===== src/rtl/div_unit_if.sv =====
// Start/ready handshake and result bus between a requester and the divider.
interface div_unit_if #(
  parameter int N = 16,
  parameter int M = 16
);
  logic         start;
  logic         is_signed;
  logic [N-1:0] word1;
  logic [M-1:0] word2;
  logic [N-1:0] quotient;
  logic [M-1:0] remainder;
  logic         ready;
  logic         done;
  logic         dbz;
  logic         ovf;

  // Requester side: issues operands, observes results and status.
  modport master (
    output start, is_signed, word1, word2,
    input  quotient, remainder, ready, done, dbz, ovf
  );

  // Divider side: consumes operands, drives results and status.
  modport slave (
    input  start, is_signed, word1, word2,
    output quotient, remainder, ready, done, dbz, ovf
  );
endinterface


===== src/rtl/div_unit.sv =====
// Iterative restoring divider, one quotient bit per clock, with signed/unsigned
// mode, divide-by-zero and signed-overflow detection and a one-cycle done pulse.
// L must satisfy 2^L > N so the iteration counter can hold N.
module div_unit #(
  parameter int N = 16,
  parameter int M = 16,
  parameter int L = 5
) (
  input  logic     clk,
  input  logic     reset,
  div_unit_if.slave bus
);

  typedef enum logic [1:0] {IDLE, DIV, FIX} state_t;

  state_t       state;
  state_t       state_next;

  logic [L-1:0] counter;
  logic [N-1:0] dvd;
  logic [M-1:0] prem;
  logic [M-1:0] dvs;
  logic         q_neg;
  logic         r_neg;
  logic         dbz_pend;
  logic         ovf_pend;

  logic [N-1:0] quotient_q;
  logic [M-1:0] remainder_q;
  logic         done_q;
  logic         dbz_q;
  logic         ovf_q;

  logic         ready_c;
  logic         load;
  logic         step;
  logic         finish;

  // Operand decode at the start-sampling edge. Signs only count in signed mode.
  logic         sign1;
  logic         sign2;
  logic         word2_zero;
  logic         ovf_hit;
  logic [N-1:0] mag1;
  logic [M-1:0] mag2;

  assign sign1      = bus.is_signed & bus.word1[N-1];
  assign sign2      = bus.is_signed & bus.word2[M-1];
  assign word2_zero = (bus.word2 == '0);
  assign ovf_hit    = bus.is_signed && (bus.word1 == {1'b1, {(N-1){1'b0}}})
                      && (bus.word2 == '1);
  assign mag1       = sign1 ? -bus.word1 : bus.word1;
  assign mag2       = sign2 ? -bus.word2 : bus.word2;

  // One restoring step: shift the next dividend bit into the partial remainder
  // and trial-subtract the divisor. Only the low M bits of the difference are
  // kept, which is exact whenever the subtraction does not go negative.
  logic [M:0]   shifted;
  logic [M-1:0] diff;
  logic         fits;

  assign shifted = {prem, dvd[N-1]};
  assign diff    = shifted[M-1:0] - dvs;
  assign fits    = (shifted >= {1'b0, dvs});

  // State register; reset aborts any division in flight.
  always_ff @(posedge clk or negedge reset) begin
    if (!reset) state <= IDLE;
    else        state <= state_next;
  end

  // Next state: zero divisor and signed overflow bypass the iteration loop.
  always_comb begin
    state_next = state;
    case (state)
      IDLE: begin
        if (bus.start) begin
          if (word2_zero || ovf_hit) state_next = FIX;
          else                       state_next = DIV;
        end
      end
      DIV: begin
        if (counter == L'(1)) state_next = FIX;
      end
      FIX:     state_next = IDLE;
      default: state_next = IDLE;
    endcase
  end

  // Control decode from the current state.
  always_comb begin
    ready_c = 1'b0;
    load    = 1'b0;
    step    = 1'b0;
    finish  = 1'b0;
    case (state)
      IDLE: begin
        ready_c = 1'b1;
        load    = bus.start;
      end
      DIV:     step   = 1'b1;
      FIX:     finish = 1'b1;
      default: ready_c = 1'b0;
    endcase
  end

  // Datapath: operand latch, shift-subtract iterations and result fix-up.
  // On divide-by-zero the raw low dividend bits are parked in the partial
  // remainder so the fix-up can return them unchanged.
  always_ff @(posedge clk or negedge reset) begin
    if (!reset) begin
      counter     <= '0;
      dvd         <= '0;
      prem        <= '0;
      dvs         <= '0;
      q_neg       <= 1'b0;
      r_neg       <= 1'b0;
      dbz_pend    <= 1'b0;
      ovf_pend    <= 1'b0;
      quotient_q  <= '0;
      remainder_q <= '0;
      done_q      <= 1'b0;
      dbz_q       <= 1'b0;
      ovf_q       <= 1'b0;
    end else begin
      done_q <= finish;
      if (load) begin
        counter  <= L'(N);
        dvd      <= mag1;
        dvs      <= mag2;
        q_neg    <= sign1 ^ sign2;
        r_neg    <= sign1;
        dbz_pend <= word2_zero;
        ovf_pend <= ovf_hit;
        prem     <= word2_zero ? bus.word1[M-1:0] : '0;
      end else if (step) begin
        counter <= counter - L'(1);
        dvd     <= {dvd[N-2:0], fits};
        prem    <= fits ? diff : shifted[M-1:0];
      end else if (finish) begin
        if (dbz_pend) begin
          quotient_q  <= '1;
          remainder_q <= prem;
          dbz_q       <= 1'b1;
          ovf_q       <= 1'b0;
        end else if (ovf_pend) begin
          quotient_q  <= {1'b1, {(N-1){1'b0}}};
          remainder_q <= '0;
          dbz_q       <= 1'b0;
          ovf_q       <= 1'b1;
        end else begin
          quotient_q  <= q_neg ? -dvd : dvd;
          remainder_q <= r_neg ? -prem : prem;
          dbz_q       <= 1'b0;
          ovf_q       <= 1'b0;
        end
      end
    end
  end

  assign bus.quotient  = quotient_q;
  assign bus.remainder = remainder_q;
  assign bus.ready     = ready_c;
  assign bus.done      = done_q;
  assign bus.dbz       = dbz_q;
  assign bus.ovf       = ovf_q;

endmodule


===== src/flat_wrapper.sv =====
// flat-port wrapper written by rule: the top's interface ports become plain ports
module div_unit_flat 
#(
  parameter int N = 16,
  parameter int M = 16,
  parameter int L = 5
)
  (clk, reset, bus_start, bus_is_signed, bus_word1, bus_word2, bus_quotient, bus_remainder, bus_ready, bus_done, bus_dbz, bus_ovf);
  div_unit_if #(.N(N), .M(M)) bus_i ();
  input  logic clk;
  input  logic reset;
  input wire logic [$bits(bus_i.start)-1:0] bus_start;
  input wire logic [$bits(bus_i.is_signed)-1:0] bus_is_signed;
  input wire logic [$bits(bus_i.word1)-1:0] bus_word1;
  input wire logic [$bits(bus_i.word2)-1:0] bus_word2;
  output wire logic [$bits(bus_i.quotient)-1:0] bus_quotient;
  output wire logic [$bits(bus_i.remainder)-1:0] bus_remainder;
  output wire logic [$bits(bus_i.ready)-1:0] bus_ready;
  output wire logic [$bits(bus_i.done)-1:0] bus_done;
  output wire logic [$bits(bus_i.dbz)-1:0] bus_dbz;
  output wire logic [$bits(bus_i.ovf)-1:0] bus_ovf;
  assign bus_i.start = bus_start;
  assign bus_i.is_signed = bus_is_signed;
  assign bus_i.word1 = bus_word1;
  assign bus_i.word2 = bus_word2;
  assign bus_quotient = bus_i.quotient;
  assign bus_remainder = bus_i.remainder;
  assign bus_ready = bus_i.ready;
  assign bus_done = bus_i.done;
  assign bus_dbz = bus_i.dbz;
  assign bus_ovf = bus_i.ovf;
  div_unit #(.N(N), .M(M), .L(L)) u_core (.clk(clk), .reset(reset), .bus(bus_i));
endmodule

===== config.mk =====
export PLATFORM = ihp-sg13g2
export DESIGN_NAME = div_unit_flat
export DESIGN_NICKNAME = d
export VERILOG_FILES = /design/src/rtl/div_unit_if.sv /design/src/rtl/div_unit.sv /design/src/flat_wrapper.sv
export SDC_FILE = /design/constraint.sdc
export NUM_CORES = 1
export LEC_CHECK = 0
export BUFFER_PORTS_ARGS = -buffer_cell sg13g2_buf_2
export CORE_AREA = 22 22 219 222
export DETAILED_ROUTE_END_ITERATION = 10
export DIE_AREA = 0 0 241 244
export SLEW_MARGIN = 20
export SYNTH_ARGS = -nofsm -noshare
export SYNTH_HDL_FRONTEND = slang
export SYNTH_SLANG_ARGS = --single-unit

===== constraint.sdc =====
create_clock -name clk -period 4.9 [get_ports clk]
set_input_delay 0.98 -clock clk [delete_from_list [all_inputs] [get_ports clk]]
set_output_delay 0.98 -clock clk [all_outputs]
set_load 0.05 [all_outputs]

======== Yosys cells after proc, flatten, opt, wreduce, memory -nomap -nowiden ========
Index checks and enable logic that the tools add are counted.
cells by class
  equal/unequal tests ..................... 7
  magnitude comparators ................... 1
  bitwise operators ....................... 5
  add/subtract/negate cells ............... 6
  reduce and logical (&&, ||, !) cells .... 8
  multiplexer cells ....................... 27
operators by type and width
  cell                                                                 number
  16-bit 2-to-1 mux                                                    14
  16-bit negator                                                       4
  16-bit == test (second input constant)                               2
  17-bit by 16-bit greater-or-equal comparator with 1-bit output       1
  16-bit zero test                                                     1
  16-bit subtractor                                                    1
  5-bit 2-to-1 mux                                                     2
  1-bit 2-to-1 mux                                                     7
  2-bit 2-to-1 mux                                                     3
  5-bit by 1-bit == test with 1-bit output (second input constant)     1
  5-bit by 1-bit subtractor with 5-bit output (second input constant)  1
  2-bit case mux with 2 select lines                                   1
  3-bit AND reduction                                                  1
  1-bit AND                                                            2
  2-bit by 1-bit == test with 1-bit output (second input constant)     1
  2-bit == test (second input constant)                                1
  1-bit logical AND                                                    2
  2-bit zero test                                                      1
  2-bit by 1-bit != test with 1-bit output (second input constant)     1
  2-bit != test (second input constant)                                1
  1-bit inverter                                                       2
  2-bit AND reduction                                                  1
  2-bit nonzero test                                                   1
  1-bit logical OR                                                     1
  1-bit bitwise XOR                                                    1
word-level totals
  register bits after elaboration ......... 94
  logic and storage cells ................. 68
  input bits .............................. 36

======== Depth between registers and ports, before layout ========
Gate-level depths: netlist of the first run.
  depth after elaboration ................. 7
  gate-level depth with buffers ........... 13
  mapped depth without buffers ............ 9

======== Worst setup path before layout of the first run ========
Ideal clock, no wire load.
  kind .................................... input to register
  start ................................... input port bus_word2[1]
  end ..................................... register u_core.prem[6]
  arrival time ............................ 2.180 ns
  required time ........................... 4.778 ns
  stages .................................. 9
  path slack .............................. 2.598 ns
  path buffers ............................ 1
  cells stage by stage .................... or4_1 -> or4_1 -> nor4_2 -> nand2_1 -> nor3_2 -> and2_1 -> buf_2 -> a221oi_1 -> nand4_1
between the ends
  longest elaborated chain between the ends .. 3
ends and longest elaborated chain
  element               RTL line            RTL
  from (decl)           flat_wrapper.sv:15  input wire logic [$bits(bus_i.word2)-1:0] bus_word2;
  16-bit zero test      div_unit.sv:49      assign word2_zero = (bus.word2 == '0);
  16-bit 2-to-1 mux     div_unit.sv:135     prem <= word2_zero ? bus.word1[M-1:0] : '0;
  16-bit 2-to-1 mux     div_unit.sv:127     if (load) begin
  to (signal assigned)  div_unit.sv:135
  to (signal assigned)  div_unit.sv:139     prem <= fits ? diff : shifted[M-1:0];
  to (decl)             div_unit.sv:21      logic [M-1:0] prem;
Every way passes these cells.
A chain may end at the register's enable or synchronous reset.

======== Worst setup path in the final report of the first run ========
Same ends and word-level chain as after synthesis.

==> results of run 1 <==
## power by group through the flow
stage / sequential (mW) / clock, mW / combinational [mW]
3_3_place_gp: 1.77 / 0 / 1.90
5_1_grt: 1.80 / 0.761 / 2.14
4_1_cts: 1.76 / 0.731 / 1.93
2_1_floorplan: 1.82 / 0 / 1.46
3_5_place_dp: 1.77 / 0 / 1.93
6_report: 1.76 / 0.725 / 1.93
## cells in the final DEF, fill, tap and decap left out, types with 23 or more instances in the layout
cell type  netlist  layout
inv_1           42      44
nor2_1          48      48
nand2_1         92      92
buf_1           33      54
xor2_1          24      24
buf_2            9      71
dfrbpq_1        94      94
nor2b_1         23      23
a21oi_1         38      38
o21ai_1        113     113
xnor2_1         51      51
## routing by layer
| metal | GRT usage, % | vias to the layer above | part of all wire (%) |
|---|---|---|---|
| Metal1 | - | 2935 | - |
| Metal2 | 12.8 | 2620 | 47 |
| Metal3 | 9.94 | 142 | 49 |
| Metal4 | 0.0904 | 9 | 3.4 |
| Metal5 | 0 | - | 0.56 |
## kinds of logic after synthesis
| logic type | count (synthesis) |
|---|---|
| muxes | 17 |
| AOI/OAI and AO/OA | 198 |
| buffers and inverters | 97 |
| and+or+nand+nor | 301 |
| DFF | 94 |
| xor gates and xnor gates | 75 |
## how the worst max path moves through the flow
stage | start | slack, ns | to
finish | bus_word2[1] | 2.40 | u_core.prem[6]
global route | bus_word2[1] | 2.26 | u_core.prem[6]
CTS | bus_word2[1] | 2.42 | u_core.prem[6]
detailed placement | bus_word2[1] | 2.12 | u_core.prem[6]
global placement | bus_word2[1] | 2.17 | u_core.prem[6]
floorplan | bus_word2[1] | 2.60 | u_core.prem[6]
## worst max-delay path: stages
cell      delay, ns
buf_2          0.08
or4_1          0.25
or4_1          0.19
nor4_2         0.16
nand2_1        0.12
nor3_2         0.30
and2_1         0.20
buf_1          0.20
a221oi_1       0.11
nand4_1        0.07
## sequential cells by signal, summed over array words and instances (netlist names), 2 cells and up
signal / count
u_core.bus.quotient: 16
u_core.bus.remainder: 16
u_core.dvs: 16
u_core.state: 2
u_core.counter: 5
u_core.prem: 16
u_core.dvd: 16
## final cells by class
class                   instances  area (um^2)  area share, %
repair buffers                125         1040           8.17
multi-input cells             591         6040           47.7
flip-flops and latches         94         4600           36.3
clock buffers                  17          749           5.91
inverters                      43          236           1.86
clock inverters                 2         10.9         0.0859
## per-stage QoR
step / hold WS [ns] / utilization, %
floorplan: 0.271 / -
global placement: 0.275 / 30.8
detailed placement: 0.277 / 30.8
CTS: 0.285 / 32.8
global route: 0.293 / 32.8
finish: 0.280 / 32.8
==> impl_metrics.toml, run 1 <==
[drt]
wl_metal4_um = 845
wl_metal3_mm = 12.0
metal2_length_mm = 11.7
num_vias = 5706
drc_errors = 0
drt_iter0_drc = 265
firstDrtPassIters = 5
routed_via_density = 6.54
wire_per_inst_um = 28.3
finalWirelength_mm = 24.7
antenna_left = 0

[synth]
synth_comb_area_leader = "simple AND/OR/NAND/NOR gates"
synthMuxAreaShare_pct = 2.71
synthTopCellsByCount = "113 x o21ai_1, 94 x dfrbpq_1, 92 x nand2_1"
avgSynthCellArea_um2 = 14.6
synth-compound-area-share_pct = 17.1
synth_nets = 818
synth_warnings = 1
yosysTopAreaCell = "dfrbpq_1"
yosysTopAreaCellShare_pct = 40.2
syn_inst = 782
synth_area_mm2 = 0.0115
synth.most_common_cell = "o21ai_1"
yosys_most_used_dff = "dfrbpq_1"
synth_cell_types = 38
synthTopCellsByArea = "dfrbpq_1 40%, o21ai_1 9.0%, xnor2_1 6.5%"
yosysSeqAreaShare_pct = 40.2
synth_seq_cells = 94
synth_xor_area_share_pct = 9.50
yosys.area_share.simple_pct = 23.5

[layout]
antenna_cells = 0
nFillCells = 2575
drive_gt1_share_pct = 11.7
fin_nets = 908
stdcell_count = 872
finalInstanceArea_mm2 = 0.0127
areaGrowthSynthToFinish_pct = 10.7

[clock_tree]
hold_buffers = 0
clkSinkCount = 94
clk_latency_ns = 0.31
cts_setup_buffers = 0
htree_levels = 4
clk_path_buf_depth = 2
root_buffer = "buf_8"
cts_made_buffers = 17
cts_resized = 0
clk_pin_slew_ns = 0.03
cts_tree = "done"

[sta]
fin_crit_ns = 2.50
drv_fanout = 1
slew_viol_final = 0
worst_pin_slew_ns = 0.422
tns_ns = 0
hold_viol = 0
grt_setup_unrepaired = "false"
setup_violations = 0
fin_crit_sh_pct = 50.9
fin_ws_ns = 2.40
skew_ns = 0.0132
relSlewSlack_pct = 83.2
max_freq_mhz = 401

[power_and_ir_drop]
combPwrFrac_pct = 43.8
p_switching_mw = 1.61
p_per_area_mw_per_mm2 = 348
total_power_mw = 4.42
internal-power_mw = 2.80
peakVddDrop_mv = 7.69
swShare_pct = 36.5
p_leak_nw = 1680
p_seq_share_pct = 39.8
pwr-share-clk_pct = 16.4

[worst_setup_path]
cp.required_ns = 5.07
start_kind = "primary input"
rr_startpoint = "u_core.dvs[0]"
r2r_end = "u_core.prem[14]"
crit_path_end_kind = "register"
arrival_ns = 2.67
reg2reg_slack_ns = 2.54
cp_max_fo = 8
path_class = "primary input to register"
ff2ff_path_depth = 9

[hold_path]
worstHoldStart = "u_core.bus.quotient[1]"
worst_hold_path_type = "register to register"
whs_endpoint = "u_core.bus.quotient[1]"
min_path_cells = 2

[status]
violations = "max-fanout violations"
outcome = "complete, but fails checks"

[job]
maxCapViolCount = 0

[die]
die_w_um = 241
die_h_um = 244
core-area_mm2 = 0.0387
rows = 52
dieArea_mm2 = 0.0588
num_tap_cells = 0
start_util_pct = 29.6
pin_count = 72

[placed_design]
gp_congestion = 0.523
placed_cells = 853
place_ws_ns = 2.12
dp_hpwl_mm = 19.9
dpl-instance-area_mm2 = 0.0119
io_buffers = 71

[global_routing]
antenna_found_initial = 0
grt_max_degree = 17
grt_pass1_wl_mm = 38.2
grt_pass1_vias = 5696
grt-ovfl-total = 0
grt_use_total_pct = 5.64
Power figures use the tool's default switching activity.
==> run 2: changes to the inputs <==
==> constraint.sdc (replaced) <==
create_clock -name clk -period 2.4 [get_ports clk]
set_input_delay 0.48 -clock clk [delete_from_list [all_inputs] [get_ports clk]]
set_output_delay 0.48 -clock clk [all_outputs]
set_load 0.05 [all_outputs]
==> run 2 against run 1 <==
  * The run still ends with max-fanout violations unresolved
  * Hold slack gained 0.00071 ns
  * Final cell count is 1.6% higher
  * Combinational power increased by 110%
  * Sequential power up 100%
  * Setup slack lost 2.1 ns
  * Global-route usage grew 0.15 points
  * Non-clock buffer count is 14 higher
  * Total power is 110% higher
  * Critical path depth decreased by 1
  * Wire length is 2.6% higher
  * Largest cell class unchanged
  * Largest power group unchanged
==> impl_metrics.toml, run 2 (same netlist as run 1, synthesis figures left out) <==
[status]
outcome = "complete, but fails checks"
violations = "max-fanout violations"

[die]
core-area_mm2 = 0.0387
dieArea_mm2 = 0.0588
die_h_um = 244
rows = 52
num_tap_cells = 0
pin_count = 72
start_util_pct = 29.6
die_w_um = 241

[placed_design]
io_buffers = 71
dpl-instance-area_mm2 = 0.0120
gp_congestion = 0.525
placed_cells = 867
dp_hpwl_mm = 20.6

[clock_tree]
cts_tree = "done"
clk_pin_slew_ns = 0.03
clk_latency_ns = 0.31
clkSinkCount = 94
clk_path_buf_depth = 2
cts_resized = 0
root_buffer = "buf_8"
hold_buffers = 0
cts_setup_buffers = 0
cts_made_buffers = 17
htree_levels = 4

[sta]
slew_viol_final = 0
skew_ns = 0.0173
worst_pin_slew_ns = 0.424
max_freq_mhz = 473
tns_ns = 0
fin_crit_sh_pct = 88.0
grt_setup_unrepaired = "false"
relSlewSlack_pct = 83.1
hold_viol = 0
setup_violations = 0
drv_fanout = 1
fin_crit_ns = 2.11

[global_routing]
grt_use_total_pct = 5.79
grt_pass1_wl_mm = 38.9
grt_pass1_vias = 5767
grt_max_degree = 17
grt-ovfl-total = 0
antenna_found_initial = 0

[worst_setup_path]
cp.required_ns = 2.57
cp_max_fo = 8
reg2reg_slack_ns = 0.29
cp.buffers_inverters = 0
crit_family = "simple AND/OR/NAND/NOR gates"
start_kind = "register"
path_common_cell = "a221oi_1"
critical_path.slowest_cell = "o21ai_1"
arrival_ns = 2.29
crit_chain = "nor2b_2, a221oi_1, and4_2, o21ai_1, a221oi_1, nor4_2, or2_1, or4_1, and4_1"
r2r_end = "u_core.prem[14]"
path_class = "register to register"
crit_path_end_kind = "register"
cp_slowest_stage_delay_ns = 0.31
rr_startpoint = "u_core.dvs[1]"
ff2ff_path_depth = 9

[layout]
areaGrowthSynthToFinish_pct = 11.6
drive_gt1_share_pct = 11.6
nFillCells = 2582
finalInstanceArea_mm2 = 0.0128
final_cell_mix = "113 x o21ai_1, 94 x dfrbpq_1, 92 x nand2_1"
antenna_cells = 0
multi_input_area_mm2 = 0.00604
regArea_mm2 = 0.00460
fin_nets = 922
layout_commonest_cell = "o21ai_1"
stdcell_count = 886

[hold_path]
worstHoldStart = "u_core.bus.remainder[4]"
min_path_cells = 2
whs_endpoint = "u_core.bus.remainder[4]"
worst_hold_path_type = "register to register"

[drt]
num_vias = 5724
wire_per_inst_um = 28.6
drc_errors = 0
finalWirelength_mm = 25.3
drt_iter0_drc = 256
firstDrtPassIters = 5
routed_via_density = 6.46
antenna_left = 0

[power_and_ir_drop]
p_per_area_mw_per_mm2 = 711
peakVddDrop_mv = 11.9
p_leak_nw = 1680

[job]
maxCapViolCount = 0
[run 2: cell type report]
| type | instances | share of cell area (%) |
|---|---|---|
| clock inverter | 2 | 0.0852 |
| sequential | 94 | 36.0 |
| inverter | 43 | 1.85 |
| clock buffer | 17 | 5.86 |
| multi-input combinational | 591 | 47.3 |
| timing repair buffer | 139 | 8.91 |
[run 2: worst max path at each step]
stage,depth (start not counted),start,slack (ns),end
3_5_place_dp,10,bus_word2[1],0.30,u_core.prem[6]
2_1_floorplan,9,bus_word2[1],0.60,u_core.prem[6]
4_1_cts,9,u_core.prem[0],0.33,u_core.prem[13]
5_1_grt,10,u_core.prem[0],0.04,u_core.prem[13]
3_3_place_gp,10,bus_word2[1],0.34,u_core.prem[6]
6_report,9,u_core.dvs[1],0.29,u_core.prem[14]
[run 2: worst min-delay path, cell delays in order, from the launching register on]
cell and delay (ns):
dfrbpq_1 0.17, nand2_1 0.04, o21ai_1 0.04
[run 2: through the flow]
step | hold WS [ns] | total power, mW | util (%) | worst slack (ns)
floorplan | 0.271 | 6.69 | - | 0.598
global placement | 0.273 | 7.57 | 31.1 | 0.342
detailed placement | 0.276 | 7.60 | 31.1 | 0.303
CTS | 0.285 | 9.12 | 33.0 | 0.326
global route | 0.300 | 9.66 | 33.0 | 0.0404
finish | 0.281 | 9.09 | 33.0 | 0.287
[run 2: layer usage]
metal	part of all wire (%)	vias up	wire length (um)	track usage (%)
Metal1	-	2961	-	-
Metal2	47	2634	12000	13.0
Metal3	50	127	12600	10.3
Metal4	2.9	2	735	0.128
Metal5	0.036	-	9	0
[run 2: report_power, final]
group / total, mW / internal, mW / switching (mW)
registers: 3.53 / 3.10 / 0.430
logic: 4.08 / 1.65 / 2.43
clock network: 1.48 / 1.00 / 0.483
total: 9.09 / 5.74 / 3.35
==> run 3: changes to the inputs <==
==> constraint.sdc (replaced) <==
create_clock -name clk -period 2.67 [get_ports clk]
set_input_delay 0.534 -clock clk [delete_from_list [all_inputs] [get_ports clk]]
set_output_delay 0.534 -clock clk [all_outputs]
set_load 0.05 [all_outputs]
==> run 3 against run 2 <==
  * The flow still finishes with violations (max-fanout violations)
  * Sequential share of layout area is 0.16 points higher
  * Register-to-register slack better by 0.17 ns
  * Maximum frequency shrank 4.6%
  * Hold slack about the same
  * Wire length grew 0.47%
  * Non-clock buffer count fell by 8
  * Final area down 0.44%
  * Count of clock-buffer cells in the layout stayed put
  * Flip-flop and latch count stayed put
  * Largest power group unchanged
==> impl_metrics.toml, run 3 (same netlist as run 1, synthesis figures left out) <==
[clock_tree]
cts_tree = "done"
cts_resized = 0
hold_buffers = 0
cts_setup_buffers = 0
cts_made_buffers = 17
htree_levels = 4
clk_latency_ns = 0.30
clkSinkCount = 94
clk_pin_slew_ns = 0.03
clk_path_buf_depth = 2
root_buffer = "buf_8"

[drt]
drt_iter0_drc = 320
antenna_left = 0
finalWirelength_mm = 25.4
wire_per_inst_um = 29.0
num_vias = 5643
drc_errors = 0
routed_via_density = 6.43
firstDrtPassIters = 4

[status]
outcome = "complete, but fails checks"
violations = "max-fanout violations"

[die]
die_h_um = 244
num_tap_cells = 0
dieArea_mm2 = 0.0588
rows = 52
core-area_mm2 = 0.0387
die_w_um = 241
pin_count = 72
start_util_pct = 29.6

[sta]
relSlewSlack_pct = 82.2
max_freq_mhz = 452
slew_viol_final = 0
skew_ns = 0.00995
fin_crit_sh_pct = 82.9
fin_ws_ns = 0.456
drv_fanout = 1
setup_violations = 0
worst_pin_slew_ns = 0.447
hold-worst-slack_ns = 0.280
grt_setup_unrepaired = "false"
hold_viol = 0
tns_ns = 0
fin_crit_ns = 2.21

[placed_design]
dp_hpwl_mm = 20.6
gp_congestion = 0.521
io_buffers = 71
place_ws_ns = 0.438

[global_routing]
grt-ovfl-total = 0
grt_pass1_vias = 5723
grt-busiest-layer = "Metal2"
metal3_usage_pct = 10.0
use_metal4_pct = 0.136
use_metal2_pct = 13.6
antenna_found_initial = 0
grt_max_degree = 17
grt_use_total_pct = 5.84
grt_pass1_wl_mm = 39.4

[hold_path]
worst_hold_path_type = "register to register"

[layout]
fin_nets = 914
layout_commonest_cell = "o21ai_1"
antenna_cells = 0
final_cell_mix = "113 x o21ai_1, 94 x dfrbpq_1, 92 x nand2_1"
areaGrowthSynthToFinish_pct = 11.1
drive_gt1_share_pct = 11.8
nFillCells = 2555

[worst_setup_path]
start_kind = "register"
arrival_ns = 2.38
cp.required_ns = 2.84
path_class = "register to register"
crit_path_end_kind = "register"
cp_max_fo = 8

[job]
maxCapViolCount = 0

[power_and_ir_drop]
p_per_area_mw_per_mm2 = 640
total_power_mw = 8.14
peakVddDrop_mv = 12.0
p_leak_nw = 1690
==> run 3: critical path: stages, from the launching register on <==
cell and delay, ns:
dfrbpq_1 0.22, nor2b_2 0.18, a221oi_1 0.12, and4_2 0.15, o21ai_1 0.26, nand2_1 0.17, a221oi_1 0.40, buf_2 0.21
nor2_2 0.11, mux2_1 0.16, o21ai_1 0.09
==> run 3: final timing paths <==
path,from,depth (start not counted),slack (ns),to
worst min register to register,u_core.bus.remainder[3],2,0.28,u_core.bus.remainder[3]
worst min-delay path,u_core.bus.remainder[3],2,0.28,u_core.bus.remainder[3]
min in group asynchronous,reset,1,0.49,u_core.r_neg
worst max-delay path,u_core.dvs[0],10,0.46,u_core.prem[4]
worst max register to register,u_core.dvs[0],10,0.46,u_core.prem[4]
max in group asynchronous,reset,4,1.51,u_core.dvs[8]
==> run 3: layout make-up <==
cell class | instances | area, um^2 | share of cell area [%]
Clock buffer | 17 | 749 | 5.89
Clock inverter | 2 | 10.9 | 0.0855
Inverter | 43 | 236 | 1.85
Multi-Input combinational cell | 591 | 6040 | 47.5
Sequential cell | 94 | 4600 | 36.2
Timing Repair Buffer | 131 | 1080 | 8.51
==> run 3: metal layers <==
layer   wire length, um  part of all wire, %
Metal2            12400                   49
Metal3            12200                   48
Metal4              814                  3.2
Metal5                0                    0
==> run 3: per-stage QoR <==
stage	instances	utilization, %	cell area, um^2
2_1_floorplan	782	-	11500
3_3_place_gp	859	30.9	12000
3_5_place_dp	859	30.9	12000
4_1_cts	878	32.9	12700
5_1_grt	878	32.9	12700
6_report	878	32.9	12700
==> run 3: report_power, final <==
part / internal [mW] / total (mW) / switching (mW)
Sequential: 2.78 / 3.21 / 0.424
Clock: 0.899 / 1.32 / 0.423
Combinational: 1.46 / 3.61 / 2.15
